**src/rtl/mem_port_arbiter_if.sv**
```systemverilog
//==============================================================================
// Module   : mem_port_arbiter_if
// Brief    : Requester A/B handshake and memory pin bundle for mem_port_arbiter.
// Revision : 1.0 - initial release
//==============================================================================
`default_nettype none

interface mem_port_arbiter_if #(
    parameter int ADDR_W = 16,
    parameter int DATA_W = 16
);
    logic              a_req;
    logic              a_we;
    logic [ADDR_W-1:0] a_addr;
    logic [DATA_W-1:0] a_wdata;
    logic [DATA_W-1:0] a_rdata;
    logic              a_done;
    logic              a_err;

    logic              b_req;
    logic              b_we;
    logic [ADDR_W-1:0] b_addr;
    logic [DATA_W-1:0] b_wdata;
    logic [DATA_W-1:0] b_rdata;
    logic              b_done;
    logic              b_err;

    logic [ADDR_W-1:0] mem_addr;
    logic [DATA_W-1:0] mem_write;
    logic              mem_memread;
    logic              mem_memwrite;
    logic [DATA_W-1:0] mem_read;

    logic              busy;
    logic              grant_b;

    // Requesters and the memory sit on the master side.
    modport master (
        output a_req, a_we, a_addr, a_wdata,
        input  a_rdata, a_done, a_err,
        output b_req, b_we, b_addr, b_wdata,
        input  b_rdata, b_done, b_err,
        input  mem_addr, mem_write, mem_memread, mem_memwrite,
        output mem_read,
        input  busy, grant_b
    );

    modport slave (
        input  a_req, a_we, a_addr, a_wdata,
        output a_rdata, a_done, a_err,
        input  b_req, b_we, b_addr, b_wdata,
        output b_rdata, b_done, b_err,
        output mem_addr, mem_write, mem_memread, mem_memwrite,
        input  mem_read,
        output busy, grant_b
    );
endinterface

`default_nettype wire

```
**src/rtl/mem_port_arbiter.sv**
```systemverilog
//==============================================================================
// Module   : mem_port_arbiter
// Brief    : Round-robin two-port arbiter/sequencer for a single-port data memory.
// Revision : 1.0 - initial release
//==============================================================================
`default_nettype none

module mem_port_arbiter #(
    parameter int          ADDR_W   = 16,
    parameter int          DATA_W   = 16,
    parameter int unsigned MAX_ADDR = 32
) (
    input  logic               clock,
    input  logic               reset,
    mem_port_arbiter_if.slave  bus
);

    typedef enum logic [1:0] {
        S_IDLE  = 2'd0,
        S_ISSUE = 2'd1,
        S_RESP  = 2'd2,
        S_DONE  = 2'd3
    } state_t;

    localparam logic [ADDR_W-1:0] c_max_addr = ADDR_W'(MAX_ADDR);

    state_t            r_state;
    state_t            w_state_nxt;

    logic              w_grant_a;
    logic              w_grant_b;
    logic              w_take;
    logic [ADDR_W-1:0] w_sel_addr;
    logic [DATA_W-1:0] w_sel_wdata;
    logic              w_sel_we;
    logic              w_sel_oor;

    logic              r_last_b;
    logic              r_owner_b;
    logic              r_we;
    logic              r_oor;
    logic [DATA_W-1:0] r_cap;

    logic [ADDR_W-1:0] r_mem_addr;
    logic [DATA_W-1:0] r_mem_write;
    logic              r_mem_memread;
    logic              r_mem_memwrite;
    logic [DATA_W-1:0] r_a_rdata;
    logic              r_a_done;
    logic              r_a_err;
    logic [DATA_W-1:0] r_b_rdata;
    logic              r_b_done;
    logic              r_b_err;
    logic              r_busy;

    // On a tie the port that was not granted last wins.
    always_comb begin
        w_grant_a   = 1'b0;
        w_grant_b   = 1'b0;
        w_state_nxt = r_state;
        if (r_state == S_IDLE) begin
            w_grant_a = bus.a_req && (!bus.b_req ||  r_last_b);
            w_grant_b = bus.b_req && (!bus.a_req || !r_last_b);
        end
        w_take      = w_grant_a || w_grant_b;
        w_sel_addr  = w_grant_b ? bus.b_addr  : bus.a_addr;
        w_sel_wdata = w_grant_b ? bus.b_wdata : bus.a_wdata;
        w_sel_we    = w_grant_b ? bus.b_we    : bus.a_we;
        w_sel_oor   = (w_sel_addr > c_max_addr);

        case (r_state)
            S_IDLE:  w_state_nxt = w_take ? S_ISSUE : S_IDLE;
            S_ISSUE: w_state_nxt = S_RESP;
            S_RESP:  w_state_nxt = S_DONE;
            S_DONE:  w_state_nxt = S_IDLE;
            default: w_state_nxt = S_IDLE;
        endcase
    end

    always_ff @(posedge clock or posedge reset) begin
        if (reset) begin
            r_state <= S_IDLE;
        end else begin
            r_state <= w_state_nxt;
        end
    end

    always_ff @(posedge clock or posedge reset) begin
        if (reset) begin
            r_last_b       <= 1'b1;
            r_owner_b      <= 1'b0;
            r_we           <= 1'b0;
            r_oor          <= 1'b0;
            r_cap          <= '0;
            r_mem_addr     <= '0;
            r_mem_write    <= '0;
            r_mem_memread  <= 1'b0;
            r_mem_memwrite <= 1'b0;
            r_a_rdata      <= '0;
            r_a_done       <= 1'b0;
            r_a_err        <= 1'b0;
            r_b_rdata      <= '0;
            r_b_done       <= 1'b0;
            r_b_err        <= 1'b0;
            r_busy         <= 1'b0;
        end else begin
            r_a_done       <= 1'b0;
            r_a_err        <= 1'b0;
            r_b_done       <= 1'b0;
            r_b_err        <= 1'b0;
            r_mem_memread  <= 1'b0;
            r_mem_memwrite <= 1'b0;
            r_busy         <= (w_state_nxt != S_IDLE);

            case (r_state)
                S_IDLE: begin
                    if (w_take) begin
                        r_last_b       <= w_grant_b;
                        r_owner_b      <= w_grant_b;
                        r_we           <= w_sel_we;
                        r_oor          <= w_sel_oor;
                        r_mem_addr     <= w_sel_addr;
                        r_mem_write    <= w_sel_wdata;
                        // Strobes are valid only during ISSUE; out-of-range never touches memory.
                        r_mem_memread  <= !w_sel_we && !w_sel_oor;
                        r_mem_memwrite <=  w_sel_we && !w_sel_oor;
                    end
                end
                S_RESP: begin
                    r_cap <= bus.mem_read;
                end
                S_DONE: begin
                    if (r_owner_b) begin
                        r_b_done <= 1'b1;
                        r_b_err  <= r_oor;
                        if (!r_we && !r_oor) begin
                            r_b_rdata <= r_cap;
                        end
                    end else begin
                        r_a_done <= 1'b1;
                        r_a_err  <= r_oor;
                        if (!r_we && !r_oor) begin
                            r_a_rdata <= r_cap;
                        end
                    end
                end
                default: begin
                end
            endcase
        end
    end

    assign bus.mem_addr     = r_mem_addr;
    assign bus.mem_write    = r_mem_write;
    assign bus.mem_memread  = r_mem_memread;
    assign bus.mem_memwrite = r_mem_memwrite;
    assign bus.a_rdata      = r_a_rdata;
    assign bus.a_done       = r_a_done;
    assign bus.a_err        = r_a_err;
    assign bus.b_rdata      = r_b_rdata;
    assign bus.b_done       = r_b_done;
    assign bus.b_err        = r_b_err;
    assign bus.busy         = r_busy;
    // grant_b reads 0 after reset even though B is internally "last" so A wins the first tie.
    assign bus.grant_b      = r_owner_b;

endmodule

`default_nettype wire

```
**src/flat_wrapper.sv**
```systemverilog
// flat-port wrapper written by rule: the top's interface ports become plain ports
module mem_port_arbiter_flat 
#(
    parameter int          ADDR_W   = 16,
    parameter int          DATA_W   = 16,
    parameter int unsigned MAX_ADDR = 32
)
  (clock, reset, bus_a_req, bus_a_we, bus_a_addr, bus_a_wdata, bus_a_rdata, bus_a_done, bus_a_err, bus_b_req, bus_b_we, bus_b_addr, bus_b_wdata, bus_b_rdata, bus_b_done, bus_b_err, bus_mem_addr, bus_mem_write, bus_mem_memread, bus_mem_memwrite, bus_mem_read, bus_busy, bus_grant_b);
  mem_port_arbiter_if #(.ADDR_W(ADDR_W), .DATA_W(DATA_W)) bus_i ();
  input  logic clock;
  input  logic reset;
  input wire logic [$bits(bus_i.a_req)-1:0] bus_a_req;
  input wire logic [$bits(bus_i.a_we)-1:0] bus_a_we;
  input wire logic [$bits(bus_i.a_addr)-1:0] bus_a_addr;
  input wire logic [$bits(bus_i.a_wdata)-1:0] bus_a_wdata;
  output wire logic [$bits(bus_i.a_rdata)-1:0] bus_a_rdata;
  output wire logic [$bits(bus_i.a_done)-1:0] bus_a_done;
  output wire logic [$bits(bus_i.a_err)-1:0] bus_a_err;
  input wire logic [$bits(bus_i.b_req)-1:0] bus_b_req;
  input wire logic [$bits(bus_i.b_we)-1:0] bus_b_we;
  input wire logic [$bits(bus_i.b_addr)-1:0] bus_b_addr;
  input wire logic [$bits(bus_i.b_wdata)-1:0] bus_b_wdata;
  output wire logic [$bits(bus_i.b_rdata)-1:0] bus_b_rdata;
  output wire logic [$bits(bus_i.b_done)-1:0] bus_b_done;
  output wire logic [$bits(bus_i.b_err)-1:0] bus_b_err;
  output wire logic [$bits(bus_i.mem_addr)-1:0] bus_mem_addr;
  output wire logic [$bits(bus_i.mem_write)-1:0] bus_mem_write;
  output wire logic [$bits(bus_i.mem_memread)-1:0] bus_mem_memread;
  output wire logic [$bits(bus_i.mem_memwrite)-1:0] bus_mem_memwrite;
  input wire logic [$bits(bus_i.mem_read)-1:0] bus_mem_read;
  output wire logic [$bits(bus_i.busy)-1:0] bus_busy;
  output wire logic [$bits(bus_i.grant_b)-1:0] bus_grant_b;
  assign bus_i.a_req = bus_a_req;
  assign bus_i.a_we = bus_a_we;
  assign bus_i.a_addr = bus_a_addr;
  assign bus_i.a_wdata = bus_a_wdata;
  assign bus_a_rdata = bus_i.a_rdata;
  assign bus_a_done = bus_i.a_done;
  assign bus_a_err = bus_i.a_err;
  assign bus_i.b_req = bus_b_req;
  assign bus_i.b_we = bus_b_we;
  assign bus_i.b_addr = bus_b_addr;
  assign bus_i.b_wdata = bus_b_wdata;
  assign bus_b_rdata = bus_i.b_rdata;
  assign bus_b_done = bus_i.b_done;
  assign bus_b_err = bus_i.b_err;
  assign bus_mem_addr = bus_i.mem_addr;
  assign bus_mem_write = bus_i.mem_write;
  assign bus_mem_memread = bus_i.mem_memread;
  assign bus_mem_memwrite = bus_i.mem_memwrite;
  assign bus_i.mem_read = bus_mem_read;
  assign bus_busy = bus_i.busy;
  assign bus_grant_b = bus_i.grant_b;
  mem_port_arbiter #(.ADDR_W(ADDR_W), .DATA_W(DATA_W), .MAX_ADDR(MAX_ADDR)) u_core (.clock(clock), .reset(reset), .bus(bus_i));
endmodule
```
**config.mk**
```make
export PLATFORM = asap7
export DESIGN_NAME = mem_port_arbiter_flat
export DESIGN_NICKNAME = d
export VERILOG_FILES = /design/src/rtl/mem_port_arbiter_if.sv /design/src/rtl/mem_port_arbiter.sv /design/src/flat_wrapper.sv
export SDC_FILE = /design/constraint.sdc
export NUM_CORES = 1
export LEC_CHECK = 0
export BUFFER_PORTS_ARGS = -buffer_cell BUFx2_ASAP7_75t_R
export CORE_MARGIN = 0.5
export CORE_UTILIZATION = 53
export CORNER = WC
export CTS_CLUSTER_SIZE = 16
export DETAILED_ROUTE_END_ITERATION = 8
export GPL_ROUTABILITY_DRIVEN = 1
export HOLD_SLACK_MARGIN = 5.0
export PLACE_DENSITY_LB_ADDON = 0.05
export SLEW_MARGIN = 20
export SYNTH_ARGS = -nofsm -noshare
export SYNTH_HDL_FRONTEND = slang
export SYNTH_SLANG_ARGS = --single-unit
```
**constraint.sdc**
```tcl
# times in ps, capacitances in fF
create_clock -name clock -period 715 [get_ports clock]
set_clock_uncertainty 10 [all_clocks]
set_input_delay 107.25 -clock clock [delete_from_list [all_inputs] [get_ports clock]]
set_output_delay 107.25 -clock clock [all_outputs]
set_load 0.5 [all_outputs]
```
==> results of run 1 <==
[metrics by stage]
step	setup WS (ps)	instance area, um2
after floorplan	30.7	71.1
after global placement	229	83.0
after detailed placement	224	83.0
after CTS	238	84.7
after global routing	220	85.5
final	242	85.5
[path summary, 6_finish.rpt]
| kind | start | endpoint | slack [ps] | cells after the start |
|---|---|---|---|---|
| max | u_core.r_state[0] | u_core.r_oor | 242 | 5 |
| min | reset | u_core.bus.mem_addr[10] | 15 | 2 |
| max reg2reg | u_core.r_state[0] | u_core.r_oor | 242 | 5 |
| min reg2reg | u_core.r_last_b | u_core.r_last_b | 92 | 1 |
| max in group asynchronous | reset | u_core.bus.a_rdata[6] | 513 | 4 |
| min in group clock | bus_mem_read[0] | u_core.r_cap[0] | 32 | 2 |
[per-layer routing]
| metal | vias up | part of all wire (%) | track usage [%] |
|---|---|---|---|
| M3 | 313 | 49 | 21.2 |
| M5 | 0 | 5.4 | 4.33 |
| M6 | 0 | 0 | 0 |
| M7 | - | 0 | 0 |
| M2 | 2500 | 35 | 22.1 |
| M1 | 1835 | - | - |
| M4 | 101 | 11 | 4.39 |
[final cells by class]
cell class,instances,area [um2]
tap,82,2.39
clock buffer,14,1.75
timing repair buffer,165,12.7
sequential,93,35.3
tie,93,4.07
inverter,78,3.47
fill,669,38.2
multi-input combinational,265,25.9
[state kept, by name (all words and copies together) (netlist names)]
| register | flops |
|---|---|
| u_core.bus.a_rdata | 16 |
| u_core.bus.b_rdata | 16 |
| u_core.bus.mem_addr | 16 |
| u_core.bus.mem_write | 16 |
| u_core.r_cap | 16 |
| u_core.r_state | 2 |
| u_core.bus.a_done | 1 |
| u_core.bus.a_err | 1 |
| u_core.bus.b_done | 1 |
| u_core.bus.b_err | 1 |
| u_core.bus.busy | 1 |
| u_core.bus.grant_b | 1 |
| u_core.bus.mem_memread | 1 |
| u_core.bus.mem_memwrite | 1 |
| u_core.r_last_b | 1 |
| u_core.r_oor | 1 |
| u_core.r_we | 1 |
[kinds of logic (layout without fill, tap and decap cells)]
kind of cell | Yosys count | count (layout) | share of synthesized area, %
xor gates and xnor gates | 1 | 1 | 0.239
other | 1 | 93 | 0.0652
and+or+nand+nor | 165 | 165 | 23.2
DFF | 93 | 93 | 52.5
AOI/OAI and AO/OA | 99 | 99 | 15.2
buffers and inverters | 101 | 257 | 8.76
[power by group through the flow]
| stage | logic (mW) | clock network, mW | registers (mW) |
|---|---|---|---|
| after floorplan | 0.153 | 0 | 0.186 |
| after global placement | 0.191 | 0 | 0.188 |
| after detailed placement | 0.192 | 0 | 0.189 |
| after CTS | 0.193 | 0.0723 | 0.186 |
| after global routing | 0.206 | 0.0761 | 0.188 |
| final | 0.195 | 0.0714 | 0.185 |
[placed cells by master (no fill, tap or decap), types with 9 or more instances in the layout]
cell type / count
TIEHIx1: 93
OA21x2: 86
AND2x2: 48
BUFx2: 159
BUFx4: 9
OR3x1: 31
DFFASRHQNx1: 93
INVx1: 76
NAND2x1: 52
AND2x4: 14
[critical path, stage by stage, from the launching register on]
cell and delay (ps):
DFFASRHQNx1 128, AND3x4 60, OA21x2 109, NOR2x1 46, OA211x2 63, AOI22x1 24
==> summary.md, run 1 <==
| Metric | Value |
|---|---|
| DR vias/cell | `6.01` |
| Area of the core | `124 um2` |
| Drt drc | `0` |
| IO Port Bufs | `157` |
| Req. time, crit path | `768 ps` |
| Share of cells above drive strength 1 | `47.9%` |
| Initial Util | `54.2%` |
| Clk pin slew, worst setup/hold paths | `37 ps` |
| First-pass GRT wire length | `2030 um` |
| Setup violators final | `0` |
| Post-Synthesis Cells | `460` |
| Ports | `158` |
| Routed vias | `4,749` |
| P_leak | `898 nW` |
| Final WL | `1250 um` |
| Max frequency | `2110 MHz` |
| Sw frac | `32.2%` |
| Hold Fails Final Rpt | `0` |
| Synth Cell Area | `67.1 um2` |
| WL/cell | `1.58 um` |
| Die area | `150 um2` |
| Iter 0 DRT Violations | `55` |
| Area added between synthesis and finish | `27.4%` |
| Antenna Nets Post-Route | `0` |
| H-tree depth | `3` |
| #FFs+latches synth | `93` |
| M3 Routed Length | `608 um` |
| Inserted Clock Buffers | `9` |
| Kind of critical path | `register to register` |
| Unrepaired setup endpoints after global routing | `false` |
| Diodes inserted | `0` |
| Rows | `41` |
| Die width | `12.3 um` |
| Yosys top cell area share | `52.5%` |
| Detailed Routing Iterations Pass 1 | `3` |
| Vias in the first global route | `4,637` |
| Count leader, synth | `DFFASRHQNx1` |
| Synth area leaders | `DFFASRHQNx1 (53%), OA21x2 (13%), NAND2x1 (6.8%)` |
| Pin count of the biggest net entering global routing | `70` |
| Final Total Pwr | `0.452 mW` |
| Final setup TNS | `0 ps` |
| Slew Limit Fails | `0` |
| Tcrit/Tclk final | `66.2%` |
| Post-DP HPWL | `913 um` |
| Synth async-reset ratio | `100%` |
| Hold Crit Class | `input pin to async pin` |
| Longest Clk Path Bufs | `2` |
| Switching power | `0.146 mW` |
| Gate power share | `43.2%` |
| Placed insts | `772` |
| IR drop worst, VDD | `3.27 mV` |
| Sequential element share of the synthesized area | `52.5%` |
| RePlAce Congestion | `0.543` |
| Top post-synthesis cells by count | `DFFASRHQNx1 (93), OA21x2 (86), INVx1 (77)` |
| Worst-Margin Slew | `219 ps` |
| Resized Gates After CTS | `0` |
| CTS root buffer | `BUFx4` |
| Final cell count without fillers | `790` |
| Wire length on M2 | `431 um` |
| GRT Total Usage | `10.5%` |
| Clock Power Share | `15.8%` |
| Max-cap check violation count | `0` |
| Sequential power share | `41.0%` |
| Yosys top cell by area | `DFFASRHQNx1` |
| Net count, final | `791` |
| Slew headroom | `31.4%` |
| Total gr overflow | `0` |
| Clk sink count | `93` |
| TritonCTS clock tree | `done` |
| Worst-path fanout max | `36` |
| Yosys Warn Count | `1` |
| P_int | `0.305 mW` |
| Status | `completed` |
| Fin Hold WS | `15.5 ps` |
| PwrDens | `5280 mW/mm2` |
| Clk Latency, worst-skew pair | `92 ps` |
| CP arrival | `527 ps` |
| Die Span Y | `12.3 um` |
| Post-synth cell types | `27` |
| Cts hold-fix bufs | `0` |
| M4 WL | `140 um` |
| Mean Syn Cell Area | `0.146 um2` |
| Final Util | `69.1%` |
| Post-CTS Repair Setup Buffers | `0` |
| Endpoint class of the critical path | `register` |
| Worst setup SP type | `register` |
| Synth Flop Type | `DFFASRHQNx1` |
| Fin crit period | `473 ps` |
Power figures use the tool's default switching activity.
==> run 2, diff against run 1 <==
clock period = 490 ps   (was 715 ps; I/O delays follow)
==> run 2 against run 1 <==
Compared with the run above: wire length increased by 2.6%; sequential share of layout area decreased by 0.75 points; combinational power increased by 49%; core utilization increased by 1.3 points; clock power increased by 31%; first-iteration DRC count increased by 5.5%; register-to-register slack got worse by 210 ps; worst hold slack got worse by 2.3 ps; via count increased by 3.7%; die area unchanged; non-clock buffer count increased by 28; critical path depth increased by 1; critical path type unchanged; highest routed layer unchanged.
==> summary.md, run 2 (synthesis gave the netlist of run 1 again) <==
| Metric | Value |
|---|---|
| Gate power share | `44.5% (+1.3 points)` |
| DR vias/cell | `6.03 (+0.26%)` |
| Routed vias | `4,924 (+3.7%)` |
| Footprint of the multi-input gates | `25.9 um2 (unchanged)` |
| Slew Limit Fails | `0 (unchanged)` |
| Rows | `41 (unchanged)` |
| Crit path capture | `u_core.bus.mem_memwrite` |
| CTS root buffer | `BUFx4` |
| Die area | `150 um2 (unchanged)` |
| Commonest non-fill, non-tap cells in the layout | `BUFx2 (184), DFFASRHQNx1 (93), TIEHIx1 (93)` |
| Reg2reg path depth | `6 (+1)` |
| Area of the core | `124 um2 (unchanged)` |
| Setup violators final | `0 (unchanged)` |
| R2R Path End | `u_core.bus.mem_memwrite` |
| Final WL | `1280 um (+2.6%)` |
| Share of cells above drive strength 1 | `49.8% (+1.9 points)` |
| Drt drc | `0 (unchanged)` |
| RePlAce Congestion | `0.543 (about the same)` |
| Area after DPL | `84.4 um2 (+1.8%)` |
| IO Port Bufs | `157 (unchanged)` |
| Worst-Margin Slew | `195 ps (-23.9 ps)` |
| Inserted Clock Buffers | `9 (unchanged)` |
| TritonCTS clock tree | `done` |
| Vias in the first global route | `4,922 (+6.1%)` |
| Post-CTS Repair Setup Buffers | `0 (unchanged)` |
| WL/cell | `1.57 um (-0.83%)` |
| Diodes inserted | `0 (unchanged)` |
| Unrepaired setup endpoints after global routing | `false` |
| CP arrival | `513 ps (-14 ps)` |
| Final Instance Area | `87.1 um2 (+1.9%)` |
| Tcrit/Tclk final | `92.6% (+26 points)` |
| Max frequency | `2200 MHz (+4.4%)` |
| Detailed Routing Iterations Pass 1 | `2 (-1)` |
| First-pass GRT wire length | `2130 um (+4.7%)` |
| Clk pin slew, worst setup/hold paths | `39 ps (about the same)` |
| Switching power | `0.216 mW (+48%)` |
| Clk Latency, worst-skew pair | `93 ps (about the same)` |
| GRT Total Usage | `11.0% (+0.45 points)` |
| P_int | `0.437 mW (+43%)` |
| Endpoint class of the critical path | `register` |
| Kind of critical path | `register to register` |
| R2R Setup Slk | `36 ps (-205 ps)` |
| Status | `completed` |
| Pin count of the biggest net entering global routing | `57 (-19%)` |
| Ports | `158 (unchanged)` |
| Clock Power Share | `14.3% (-1.5 points)` |
| Antenna Nets Post-Route | `0 (unchanged)` |
| PwrDens | `7510 mW/mm2 (+42%)` |
| Slew headroom | `38.9% (+7.5 points)` |
| Hold Fails Final Rpt | `0 (unchanged)` |
| Max-cap check violation count | `0 (unchanged)` |
| Iter 0 DRT Violations | `58 (+5.5%)` |
| P_leak | `932 nW (+3.9%)` |
| Die width | `12.3 um (unchanged)` |
| Hold Crit Class | `input pin to async pin` |
| Register area | `35.3 um2 (unchanged)` |
| Clk sink count | `93 (unchanged)` |
| Initial Util | `54.2% (unchanged)` |
| Worst setup path start | `u_core.r_state[1]` |
| Net count, final | `819 (+3.5%)` |
| Final setup TNS | `0 ps (unchanged)` |
| Sequential power share | `41.2% (+0.2 points)` |
| Die Span Y | `12.3 um (unchanged)` |
| Fin crit period | `454 ps (-19.8 ps)` |
| Worst-path fanout max | `18 (-50%)` |
| Sw frac | `33.0% (+0.78 points)` |
| Worst setup SP type | `register` |
| IR drop worst, VDD | `4.94 mV (+51%)` |
| Layout filler cell count | `719 (+7.5%)` |
| Req. time, crit path | `549 ps (-219 ps)` |
| H-tree depth | `3 (unchanged)` |
| Post-DP HPWL | `975 um (+6.8%)` |
| Total gr overflow | `0 (unchanged)` |
| Longest Clk Path Bufs | `2 (unchanged)` |
| Area added between synthesis and finish | `29.8%` |
| Leading cell type in the layout, fill and taps excluded | `BUFx2` |
| RR Startpoint | `u_core.r_state[1]` |
==> run 2: cell types whose count changed in the layout (fill, tap and decap cells not counted) <==
cell and delta:
BUFx5 +1, INVx4 +1, BUFx8 -1, BUFx3 +1, BUFx6f +3, BUFx12f -1, BUFx16f -1, BUFx10 -1
BUFx2 +25
==> run 2: worst max-delay path, cell delays in order, from the launching register on <==
cell and delay, ps:
DFFASRHQNx1 119, AND3x4 58, OAI21x1 57, BUFx5 77
OA21x2 37, OAI21x1 28, AND3x1 42
==> run 2: stage by stage <==
stage | std cells | power [mW] | hold slack (ps) | util (%) | setup slack (ps)
after floorplan | 552 | 0.494 | 75.2 | - | 91.2
after global placement | 787 | 0.561 | 88.8 | 68.2 | 50.0
after detailed placement | 787 | 0.564 | 91.1 | 68.2 | 37.5
after CTS | 817 | 0.657 | 12.6 | 70.4 | 38.3
after global routing | 817 | 0.682 | 9.57 | 70.4 | 22.3
final | 817 | 0.654 | 13.2 | 70.4 | 36.3
==> run 2: how the worst min path moves through the flow <==
stage / startpoint / end / slack (ps) / cells after the start
2_1_floorplan: bus_b_we / u_core.bus.mem_memread / 75 / 2
3_5_place_dp: u_core.r_last_b / u_core.r_last_b / 91 / 1
3_3_place_gp: u_core.r_last_b / u_core.r_last_b / 89 / 1
6_report: reset / u_core.bus.mem_write[4] / 13 / 2
5_1_grt: reset / u_core.bus.b_rdata[6] / 10 / 2
4_1_cts: reset / u_core.bus.mem_write[4] / 13 / 2
==> run 2: per-layer routing <==
| metal | global-route usage [%] | routed length [um] | vias to the layer above |
|---|---|---|---|
| M1 | - | - | 1890 |
| M2 | 24.9 | 457 | 2618 |
| M3 | 21.4 | 620 | 320 |
| M4 | 3.99 | 136 | 96 |
| M5 | 3.96 | 65 | 0 |
| M6 | 0 | 0 | 0 |
| M7 | 0 | 0 | - |
==> run 2: layout make-up <==
type / count / area share, %
Clock buffer: 12 / 1.57
Sequential cell: 93 / 40.5
Timing Repair Buffer: 193 / 16.7
Tap cell: 82 / 2.74
Tie cell: 93 / 4.67
Multi-Input combinational cell: 265 / 29.8
Clock inverter: 1 / 0.100
Inverter: 78 / 3.98
==> run 2: power groups by stage <==
stage          logic (mW)  registers (mW)  clock network (mW)
6_report            0.291           0.270              0.0934
5_1_grt             0.308           0.273               0.101
4_1_cts             0.293           0.270              0.0948
3_5_place_dp        0.289           0.274                   0
3_3_place_gp        0.287           0.273                   0
2_1_floorplan       0.223           0.271                   0
==> run 2: what timing repair did <==
action	4_1_cts	5_1_grt
hold endpoints to repair	17	0
hold buffers	17	0
resized for setup	0	0
==> run 3, diff against run 2 <==
ABC_AREA = 1   (was unset)
==> run 3 against run 2 <==
Compared with the run above: core utilization up 1.4 points; cell count decreased by 0.37%; die area shrank 2.5%; via count decreased by 3.2%; sequential share of layout area grew 0.82 points; clock power is 0.6% lower; synthesized area shrank 2.7%; non-clock buffer count shrank 5; largest cell class unchanged; highest routed layer unchanged.
==> summary.md, run 3 <==
| Metric | Value |
|---|---|
| Status | `completed` |
| CTS root buffer | `BUFx4` |
| P_int | `0.464 mW (+6.1%)` |
| Leading cell type in the layout, fill and taps excluded | `BUFx2` |
| First-pass GRT wire length | `2070 um (-2.9%)` |
| Clk Latency, worst-skew pair | `92 ps (about the same)` |
| PwrDens | `8350 mW/mm2 (+11%)` |
| Antenna Nets Post-Route | `0 (unchanged)` |
| Post-Synthesis Cells | `461 (+0.22%)` |
| Diodes inserted | `0 (unchanged)` |
| Worst-path fanout max | `17 (-1)` |
| IR drop worst, VDD | `4.40 mV (-11%)` |
| Iter 0 DRT Violations | `63 (+8.6%)` |
| Final Instance Area | `85.4 um2 (-2.0%)` |
| Hold Crit Class | `input pin to register` |
| Clk sink count | `93 (unchanged)` |
| Commonest non-fill, non-tap cells in the layout | `BUFx2 (186), INVx1 (93), DFFASRHQNx1 (93), TIEHIx1 (93), AO21x1 (67)` |
| Slew headroom | `40.8% (+1.9 points)` |
| Synth async-reset ratio | `100% (unchanged)` |
| Switching power | `0.248 mW (+15%)` |
| Cts hold-fix bufs | `16 (-1)` |
| Max-cap check violation count | `0 (unchanged)` |
| Inserted Clock Buffers | `9 (unchanged)` |
| Synth Cell Area | `65.3 um2 (-2.7%)` |
| Total gr overflow | `0 (unchanged)` |
| Die Span Y | `12.1 um (-1.3%)` |
| M3 Routed Length | `633 um (+2.1%)` |
| IO Port Bufs | `157 (unchanged)` |
| Yosys top cell by area | `DFFASRHQNx1` |
| Rows | `40 (-2.4%)` |
| Die width | `12.1 um (-1.3%)` |
| Final WL | `1240 um (-3.0%)` |
| Count leader, synth | `INVx1` |
| RR Startpoint | `u_core.r_state[0]` |
| Post-synth cell types | `19 (-30%)` |
| Yosys Warn Count | `1 (unchanged)` |
| Resized Gates After CTS | `0 (unchanged)` |
| Req. time, crit path | `566 ps (+17 ps)` |
| Slew Limit Fails | `0 (unchanged)` |
| Die area | `146 um2 (-2.5%)` |
| Longest Clk Path Bufs | `2 (unchanged)` |
| Top post-synthesis cells by count | `INVx1 (95), DFFASRHQNx1 (93), AO21x1 (67)` |
| Clock Power Share | `13.0% (-1.3 points)` |
| Share of cells above drive strength 1 | `36.1% (-14 points)` |
| Gate power share | `44.5% (about the same)` |
| Synth area leaders | `DFFASRHQNx1 (54%), AO21x1 (9.0%), OA21x2 (8.0%)` |
| H-tree depth | `3 (unchanged)` |
| WL/cell | `1.53 um (-2.6%)` |
| Crit path capture | `u_core.bus.mem_addr[9]` |
| Clk pin slew, worst setup/hold paths | `38 ps (about the same)` |
| Reg2reg path depth | `7 (+1)` |
| Worst setup SP type | `register` |
| Kind of critical path | `register to register` |
| Layout filler cell count | `658 (-8.5%)` |
| Hold Fails Final Rpt | `0 (unchanged)` |
| Ports | `158 (unchanged)` |
| RePlAce Congestion | `0.528 (-2.8%)` |
| Wire length on M2 | `425 um (-7.0%)` |
| Drt drc | `0 (unchanged)` |
| DR vias/cell | `5.86 (-2.8%)` |
| Area added between synthesis and finish | `30.8%` |
| Worst setup path start | `u_core.r_state[0]` |
| Setup WS pre-CTS | `42.7 ps (+5.21 ps)` |
| Detailed Routing Iterations Pass 1 | `3 (+1)` |
| Sw frac | `34.8% (+1.8 points)` |
| Tcrit/Tclk final | `92.3% (-0.27 points)` |
| Fin crit period | `452 ps (-1.32 ps)` |
| Yosys top cell area share | `54.0% (+1.5 points)` |
| GRT Total Usage | `10.6% (-0.33 points)` |
| #FFs+latches synth | `93 (unchanged)` |
| M4 WL | `119 um (-13%)` |
| Final Total Pwr | `0.713 mW (+9.0%)` |
| Area after DPL | `82.6 um2 (-2.1%)` |
| P_leak | `820 nW (-12%)` |
| TritonCTS clock tree | `done` |
| R2R Setup Slk | `38 ps (about the same)` |
| Sequential power share | `42.5% (+1.3 points)` |
| Pin count of the biggest net entering global routing | `52 (-8.8%)` |
| Worst hold start | `bus_b_wdata[9]` |
| Routed vias | `4,768 (-3.2%)` |
| Net count, final | `815 (-0.49%)` |
| Setup violators final | `0 (unchanged)` |
| Max frequency | `2210 MHz (+0.29%)` |
| Vias in the first global route | `4,844 (-1.6%)` |
| Area of the core | `119 um2 (-3.9%)` |
| CP arrival | `528 ps (+16 ps)` |
| Synth Flop Type | `DFFASRHQNx1` |
| Unrepaired setup endpoints after global routing | `false` |
| R2R Path End | `u_core.bus.mem_addr[9]` |
| Endpoint class of the critical path | `register` |
| Worst-Margin Slew | `189 ps (-6.06 ps)` |
| Post-DP HPWL | `953 um (-2.3%)` |
| Mean Syn Cell Area | `0.142 um2 (-2.9%)` |
| Final setup margin | `37.6 ps (+1.32 ps)` |
| Initial Util | `54.9% (+0.64 points)` |
| Sequential element share of the synthesized area | `54.0% (+1.5 points)` |
| Post-CTS Repair Setup Buffers | `0 (unchanged)` |
| Final setup TNS | `0 ps (unchanged)` |
## run 3: stage by stage
step / util (%) / std cells / hold WS (ps)
5_1_grt: 71.8 / 814 / 13.4
4_1_cts: 71.7 / 813 / 6.01
6_report: 71.8 / 814 / 18.5
3_5_place_dp: 69.4 / 781 / 92.2
3_3_place_gp: 69.4 / 781 / 91.8
2_1_floorplan: - / 553 / 78.3
## run 3: cell type report
type                    instances  area (um2)  area share (%)
flip-flops and latches         93        35.3            41.3
multi-input cells             247        23.8            27.9
tie cells                      93        4.07            4.76
clock buffers                  15        1.46            1.71
well taps                      80        2.33            2.73
inverters                      97        4.34            5.09
repair buffers                188        14.0            16.4
clock inverters                 1      0.0729          0.0854
## run 3: critical path: stages (launching register included)
cell and delay, ps:
DFFASRHQNx1 122, NAND2x2 41, INVx3 24, AND2x2 38, INVx2 45, BUFx2 88, NOR2x1 37, AO21x1 38
## run 3: cell families (layout without fill, tap and decap cells)
family | count (synthesis) | after routing | share of synthesized area (%)
compound gates | 149 | 149 | 22.5
buf+inv | 120 | 301 | 9.47
flops | 93 | 93 | 54.0
other cells | 1 | 93 | 0.0670
simple gates | 98 | 98 | 14.0
## run 3: per-layer routing
metal | vias to the layer above | part of all wire (%) | GRT usage (%)
M1 | 1867 | - | -
M2 | 2496 | 34 | 23.3
M3 | 308 | 51 | 22.1
M4 | 97 | 9.6 | 3.25
M5 | 0 | 5.1 | 3.68
M6 | 0 | 0 | 0
M7 | - | 0 | 0
## run 3: power groups by stage
stage,combinational (mW),sequential [mW],clock (mW)
2_1_floorplan,0.233,0.304,0
3_3_place_gp,0.312,0.307,0
3_5_place_dp,0.315,0.308,0
4_1_cts,0.319,0.303,0.0944
5_1_grt,0.336,0.307,0.0990
6_report,0.317,0.303,0.0928
## run 3: worst min path at each step
stage                     slack (ps)                 endpoint  cells after the start
after detailed placement          92   u_core.bus.a_rdata[14]                      2
after global routing              13  u_core.bus.mem_write[2]                      3
after global placement            92    u_core.bus.a_rdata[9]                      2
final                             18  u_core.bus.mem_write[9]                      3
after CTS                          6         u_core.r_cap[14]                      2
after floorplan                   78          u_core.r_cap[0]                      1
